**src/rtl/bram_sdp.sv**
```systemverilog
// bram_sdp: simple dual-port RAM with one write port and one read port, byte
// enables, write-first read-during-write, and an optional output register.
// After every reset the RAM can sweep itself to zero before accepting traffic.
//
// State table:
//   ST_CLEAR | post-reset zero sweep (or a single-cycle pass when CLEAR_=0);
//            | user we/re are ignored and ready=0
//   ST_RUN   | normal operation; ready=1
//
// Ports:
//   clk    - single clock, rising edge
//   rst_n  - asynchronous active-low reset
//   ready  - high when user reads and writes are accepted
//   we     - write enable
//   waddr  - write address
//   din    - write data
//   be     - byte enables, be[i] gates din[8i+7:8i]
//   re     - read enable
//   raddr  - read address
//   dout   - read data, held until the next read completes
//   dvalid - one-cycle strobe per completed read (latency 1 + OREG_)
module bram_sdp #(
  parameter int ADDR_  = 8,
  parameter int DATA_  = 8,
  parameter int OREG_  = 0,
  parameter int CLEAR_ = 1
) (
  input  logic                 clk,
  input  logic                 rst_n,
  output logic                 ready,
  input  logic                 we,
  input  logic [ADDR_-1:0]     waddr,
  input  logic [DATA_-1:0]     din,
  input  logic [DATA_/8-1:0]   be,
  input  logic                 re,
  input  logic [ADDR_-1:0]     raddr,
  output logic [DATA_-1:0]     dout,
  output logic                 dvalid
);

  localparam int BE_    = DATA_ / 8;
  localparam int DEPTH_ = 1 << ADDR_;

  typedef enum logic {
    ST_CLEAR = 1'b0,
    ST_RUN   = 1'b1
  } state_t;

  state_t             state_q, state_d;
  logic [ADDR_-1:0]   cnt_q, cnt_d;

  // read pipeline: stage 1 is the array read, stage 2 the optional output register
  logic               v1_q, v1_d;
  logic [DATA_-1:0]   d1_q, d1_d;
  logic               v2_q, v2_d;
  logic [DATA_-1:0]   d2_q, d2_d;

  // write port, shared between the clear sweep and user writes
  logic [BE_-1:0]     mem_wbe;
  logic [ADDR_-1:0]   mem_addr;
  logic [DATA_-1:0]   mem_wdata;

  logic               rd_en;
  logic [DATA_-1:0]   rd_word;

  // contents are deliberately not reset; zeroing happens only through the sweep
  logic [DATA_-1:0]   mem [DEPTH_];

  always_comb begin
    state_d   = state_q;
    cnt_d     = cnt_q;
    mem_wbe   = '0;
    mem_addr  = waddr;
    mem_wdata = din;
    case (state_q)
      ST_CLEAR: begin
        if (CLEAR_ != 0) begin
          mem_wbe   = '1;
          mem_addr  = cnt_q;
          mem_wdata = '0;
          cnt_d     = cnt_q + 1'b1;
          // last word is written on the same edge that enters RUN
          if (cnt_q == '1) state_d = ST_RUN;
        end else begin
          state_d = ST_RUN;
        end
      end
      ST_RUN: begin
        if (we) mem_wbe = be;
      end
      default: state_d = ST_CLEAR;
    endcase
  end

  // Same-address read during a write returns the merged word: enabled lanes
  // from din, remaining lanes from the current contents.
  always_comb begin
    rd_en   = (state_q == ST_RUN) && re;
    rd_word = mem[raddr];
    if (rd_en && we && (waddr == raddr)) begin
      for (int i = 0; i < BE_; i++) begin
        if (be[i]) rd_word[8*i +: 8] = din[8*i +: 8];
      end
    end
    v1_d = rd_en;
    d1_d = rd_en ? rd_word : d1_q;
    v2_d = v1_q;
    d2_d = v1_q ? d1_q : d2_q;
  end

  always_ff @(posedge clk) begin
    for (int i = 0; i < BE_; i++) begin
      if (mem_wbe[i]) mem[mem_addr][8*i +: 8] <= mem_wdata[8*i +: 8];
    end
  end

  always_ff @(posedge clk or negedge rst_n) begin
    if (!rst_n) begin
      state_q <= ST_CLEAR;
      cnt_q   <= '0;
      v1_q    <= 1'b0;
      d1_q    <= '0;
      v2_q    <= 1'b0;
      d2_q    <= '0;
    end else begin
      state_q <= state_d;
      cnt_q   <= cnt_d;
      v1_q    <= v1_d;
      d1_q    <= d1_d;
      v2_q    <= v2_d;
      d2_q    <= d2_d;
    end
  end

  assign ready  = (state_q == ST_RUN);
  assign dvalid = (OREG_ != 0) ? v2_q : v1_q;
  assign dout   = (OREG_ != 0) ? d2_q : d1_q;

endmodule

```
**config.mk**
```make
export PLATFORM = ihp-sg13g2
export DESIGN_NAME = bram_sdp
export DESIGN_NICKNAME = d
export VERILOG_FILES = /design/src/rtl/bram_sdp.sv
export SDC_FILE = /design/constraint.sdc
export NUM_CORES = 2
export LEC_CHECK = 0
export BUFFER_PORTS_ARGS = -buffer_cell sg13g2_buf_2
export CORE_ASPECT_RATIO = 0.7
export CORE_MARGIN = 18
export CORE_UTILIZATION = 62
export DETAILED_ROUTE_END_ITERATION = 8
export PLACE_DENSITY_LB_ADDON = 0.1
export SYNTH_ARGS = -nofsm -noshare
export SYNTH_HDL_FRONTEND = slang
export SYNTH_SLANG_ARGS = --single-unit
```
**constraint.sdc**
```tcl
create_clock -name clk -period 2.3 [get_ports clk]
set_clock_uncertainty 0.05 [all_clocks]
set_input_delay 0.575 -clock clk [delete_from_list [all_inputs] [get_ports clk]]
set_output_delay 0.575 -clock clk [all_outputs]
set_load 0.02 [all_outputs]
```
=== Word-level counts from Yosys, hierarchy flattened ===
Memory sizes are Yosys's and may differ from the RTL's.
Index checks and enable logic that the tools add are counted.

* Divide/modulo/power cells: 0
* Muxes and demuxes: 10
* $lt $le $gt $ge: 0
* Reduce and logical (&&, ||, !) cells: 3
* Shift operators: 0
* Add/subtract/negate cells: 1
* Multipliers: 0
* Equal/unequal tests: 2
* Bitwise gates (word level): 1

{| class="wikitable"
|+ Operator list
! kind !! count
|-
| 8-bit two-way mux || 4
|-
| 8-bit by 1-bit adder with 8-bit output, second input constant || 1
|-
| 8-bit equality test || 1
|-
| 8-bit equality test, second input constant || 1
|-
| 1-bit two-way mux || 5
|-
| 1-bit logical AND || 3
|-
| 1-bit one-hot mux with 2 select lines || 1
|-
| 1-bit NOT || 1
|}

* Bits in read-only memories: 0
* Register bits: 18
* Latch bits: 0
* Memories kept: 1
* Output and inout port bits: 10
* Bits in writable memories: 2048
* Input port bits: 29
* Word-level logic and storage cells: 22

{| class="wikitable"
|+ Memory list
! name !! words !! bits a word !! read ports !! clocked after Yosys merged registers in !! write ports !! line !! text
|-
| mem || 256 || 8 || 1 || 0 || 1 || 67 || <nowiki>logic [DATA_-1:0] mem [DEPTH_];</nowiki>
|}

=== Logic depth before layout (Yosys ltp) ===
* Word-level depth: 4
* Gate-level depth with buffers: 13
* Depth with buffers taken out: 8

=== Least setup slack after synthesis ===
OpenSTA, ideal clock, no wires.

* Path type: input-to-reg
* From: input raddr[2]
* To: register d1_q[5], in the netlist dout[5]
* Required time: 2.128 ns
* Cell stages on the path: 10
* Path slack: 0.451 ns
* Arrival: 1.677 ns
* Library setup time: 0.122 ns
* Path buffers: 4
* Cells stage by stage: buf_16 buf_16 buf_16 buf_8 mux4_1 mux4_1 a221oi_1 o21ai_1 a22oi_1 o21ai_1

* Word-level cells in the longest chain between the ends: 3
* Elaborated cells between the ends (all ways): 5
* Classes of those cells: eq/ne: 1; mux: 2; reduce/logical: 1; memory: 1

{| class="wikitable"
|+ RTL lines
! element !! line !! text
|-
| start: declaration || 36 || <nowiki>input logic [ADDR_-1:0] raddr,</nowiki>
|-
| memory read 256 x 8 bit or 8-bit equality test (tied branches) || - ||
|-
| 8-bit two-way mux or 1-bit logical AND (tied branches) || 102, 100 ||
|-
| 8-bit two-way mux (*) || 100 || <nowiki>if (rd_en && we && (waddr == raddr)) begin</nowiki>
|-
| end signal: assignment || 122 || <nowiki>d1_q <= '0;</nowiki>
|-
| end signal: assignment || 129 || <nowiki>d1_q <= d1_d;</nowiki>
|-
| end: declaration || 54 || <nowiki>logic [DATA_-1:0] d1_q, d1_d;</nowiki>
|}

Every way passes the cells marked *; elsewhere a longest branch is shown, timed or not.
A chain may end at the register's enable or synchronous reset.

=== Final worst setup path ===
* From: input raddr[2]
* To: register d1_q[2], in the netlist dout[2]

Same word-level chain as after synthesis.

==> results.tsv <==
stage	metric	value	unit
clock_network	CTS root buffer	buf_16	
setup_path	R2R Setup Slk	0.08	ns
final_layout	share of layout cells above drive strength 1	13.6	%
floorplanning	DIE AREA	0.339	sq mm
setup_path	CP bufs+invs	6	
timing	unrepaired setup endpoints after global routing	yes	
setup_path	cell count of the worst reg-to-reg path	8	
power_and_ir_drop	Peak supply drop	13400	uV
global_routing	number of global-route vias before repair	68000	
place	Post-Place Cells	9796	
place	Buffers on Ports	38	
timing	Setup Total Neg Slack	-0.0397	ns
setup_path	Reg-to-Reg End	mem[204][4]	
final_layout	storage element area	0.101	sq mm
setup_path	Slowest cell on crit path	a221oi_1	
global_routing	largest net degree at the start of global routing	17	
synth	Mapped Cells	7149	
global_routing	GRT Overall Usage	15.7	%
routing	Metal2 wire length	191000	um
setup_path	Required @ worst endpoint	2.57	ns
synth	Netlist cell types	38	
timing	max-fanout violation count	2	
timing	Fmax	0.427	GHz
routing	DR iter-0 viols	4274	
power_and_ir_drop	Tot Pwr	85.0	mW
timing	worst slew pin tran	0.711	ns
floorplanning	die width	688	um
floorplanning	Core Region	0.296	sq mm
final_layout	post-route cell area	0.217	sq mm
floorplanning	Vert. Die Dim	493	um
setup_path	Critical Path, Cell by Cell	buf_4, buf_8, buf_8, buf_1, buf_1, mux4_1, mux2_1, a221oi_1, buf_2, a221oi_1, nor2b_1, a22oi_1	
min_path	hold depth	2	
final_layout	final design utilization	73.3	%
setup_path	worst r2r src	ready	
timing	Hold Violations, Final	0	
setup_path	Arr. time, crit path	2.61	ns
place	Place WS	-0.576	ns
global_routing	gr ovfl total	0	
routing	Pre-antenna DRT Iters	5	
outcome	violated checks	max-fanout violations, negative setup slack	
timing	Setup WS post-layout	-0.0397	ns
final_layout	multi-input logic area	0.0677	sq mm
synth	share of the synthesized area in the top cell type	54.8	%
timing	fin. max-slew vios	0	
place	DP Area	0.201	sq mm
final_layout	Non-Filler Instances	10200	
setup_path	WS Path Type	primary input to flop	
setup_path	crit path max fanout	7	
timing	final setup violation count	1	
timing	Tcrit/Tclk final	102	%
routing	Metal4 routed WL	21900	um
synth	flops & latches, synth	2066	
setup_path	stages on the worst setup path	12	
floorplanning	n_taps	0	
power_and_ir_drop	Leak	6650	nW
setup_path	Worst Setup EP	dout[2]	
global_routing	global-route wire length before repair	597000	um
synth	Synth warnings	1	
routing	drt total wl	425000	um
synth	Synth area leaders	dfrbpq_1 (55%), mux2_1 (16%), mux4_1 (11%)	
synth	register area share after synthesis	54.8	%
final_layout	nets	10200	
synth	Cell Area, Synth	0.185	sq mm
outcome	outcome	finished with violations	
final_layout	fill count	11400	
clock_network	CTS tree	done	
floorplanning	IO Count	39	
floorplanning	# rows	120	
clock_network	insertion delay to the later sink of the worst-skew pair	0.47	ns
routing	Metal3 wire length	210000	um
timing	Final Critical Period	2.34	ns
setup_path	peak per-stage delay on the critical path	0.38	ns
clock_network	CTS buffer count	340	
final_layout	area grow syn2layout	17.3	%
min_path	Hold WC Path Type	flop to flop	
floorplanning	initial core utilization	62.4	%
power_and_ir_drop	PwrDens	392	mW/mm^2
clock_network	H-tree Lvls	6	
global_routing	initial antenna violation count	4	
synth	Synth area leader	dfrbpq_1	
clock_network	Max Root-Sink Buffers	4	
setup_path	Startpoint Class	primary input	
clock_network	Clk pin slew, worst setup/hold paths	0.02	ns
clock_network	CTS Sinks	2066	
routing	Routed Antenna Nets	0	
setup_path	crit end category	flop	
setup_path	crit path launch	raddr[2]	
run	MaxCap Viol Count	0	
routing	DRC	0	
place	post-DP HPWL	325000	um
timing	Hold Slack	0.228	ns
routing	routed len/inst	41.8	um
place	final RePlAce weighted congestion	0.580	
timing	Max-slew headroom	71.6	%
routing	Vias	64900	
routing	Via density	6.39	
synth	Syn Area/Cell	25.8	sq um
setup_path	Crit path max-delay family	buffers and inverters	
state kept, by name, indices dropped and copies added (netlist names):
signal / flops
mem: 2048
cnt_q: 8
dout: 8
dvalid: 1
ready: 1
worst min-delay path, stage by stage (launching register included):
cell and delay (ns):
dfrbpq_1 0.17, nand2_1 0.03, o21ai_1 0.04
synth_stat cells:
cell      count
nor2_1       90
tiehi         1
mux4_1      533
buf_4       223
a21oi_1      34
and2_1       47
a22oi_1      59
or2_1         7
dfrbpq_1   2066
a221oi_1     36
nor3_2        1
nor2b_1      15
inv_4         2
nand2_1     654
and4_1        6
buf_1       169
or4_1         1
or3_1         2
inv_2         3
o21ai_1     652
xnor2_1      13
a21oi_2       1
buf_8       292
nand3_1      52
inv_1         9
nand2_2     158
buf_2       112
nand3b_1     15
a21o_1       13
buf_16       71
nor4_1       10
nand2b_1     65
xor2_1        3
nand4_1      30
nor3_1       25
nor2b_2       6
nor2_2       84
mux2_1     1589
layout by cell type, fill, tap and decap left out, types with 30 or more instances in the layout:
master    netlist  routed
dfrbpq_1     2066    2066
tiehi           1    2048
mux2_1       1589    1589
buf_1         169     699
nand2_1       654     653
o21ai_1       652     652
mux4_1        533     533
buf_16         71     378
buf_2         112     358
buf_4         223     200
buf_8         292     184
nand2_2       158     159
nor2_1         90      90
nor2_2         84      84
nand2b_1       65      65
a22oi_1        59      59
nand3_1        52      52
and2_1         47      47
a221oi_1       36      36
a21oi_1        34      34
nand4_1        30      30
per-layer routing:
metal	share of wire, %	GRT usage, %	vias to the layer above
Metal3	49	28.4	2007
Metal2	45	33.3	31000
Metal4	5.2	1.21	116
Metal5	0.42	0.115	-
Metal1	-	-	31800
cell families after synthesis:
logic type             Yosys count  share of synthesized area, %
multiplexers                  2122                          26.6
AO/OA/AOI/OAI                  795                          4.10
XOR/XNOR                        16                         0.126
other                            1                       0.00393
buffers and inverters          881                          8.49
flip-flops                    2066                          54.8
AND/OR/NAND/NOR               1268                          5.85
worst min-delay path by stage:
stage          slack, ns        start          end
2_1_floorplan       0.21   mem[21][4]   mem[21][4]
3_3_place_gp        0.22  mem[185][0]  mem[185][0]
3_5_place_dp        0.23  mem[129][3]  mem[129][3]
4_1_cts             0.14           re       dvalid
5_1_grt             0.15           re       dvalid
6_report            0.23   mem[21][3]   mem[21][3]
power by group:
| group | switching, mW | total, mW | internal, mW |
|---|---|---|---|
| clock | 11.3 | 33.5 | 22.1 |
| combinational | 1.37 | 2.82 | 1.45 |
| sequential | 0 | 48.7 | 48.7 |
| total | 12.7 | 85.0 | 72.3 |
repair_timing:
item,CTS,global route
resized for setup,0,3
setup endpoints to repair,0,39
setup buffers,0,2
hold buffers,0,0
cell type report:
cell class / instances / share of cell area [%]
Sequential cell: 2066 / 46.7
Multi-Input combinational cell: 4201 / 31.3
Timing Repair Buffer: 1469 / 7.77
Clock buffer: 350 / 7.33
Tie cell: 2048 / 6.86
Inverter: 14 / 0.0427
Antenna cell: 2 / 0.00503
Note: power is estimated with default switching activity, not from simulation.
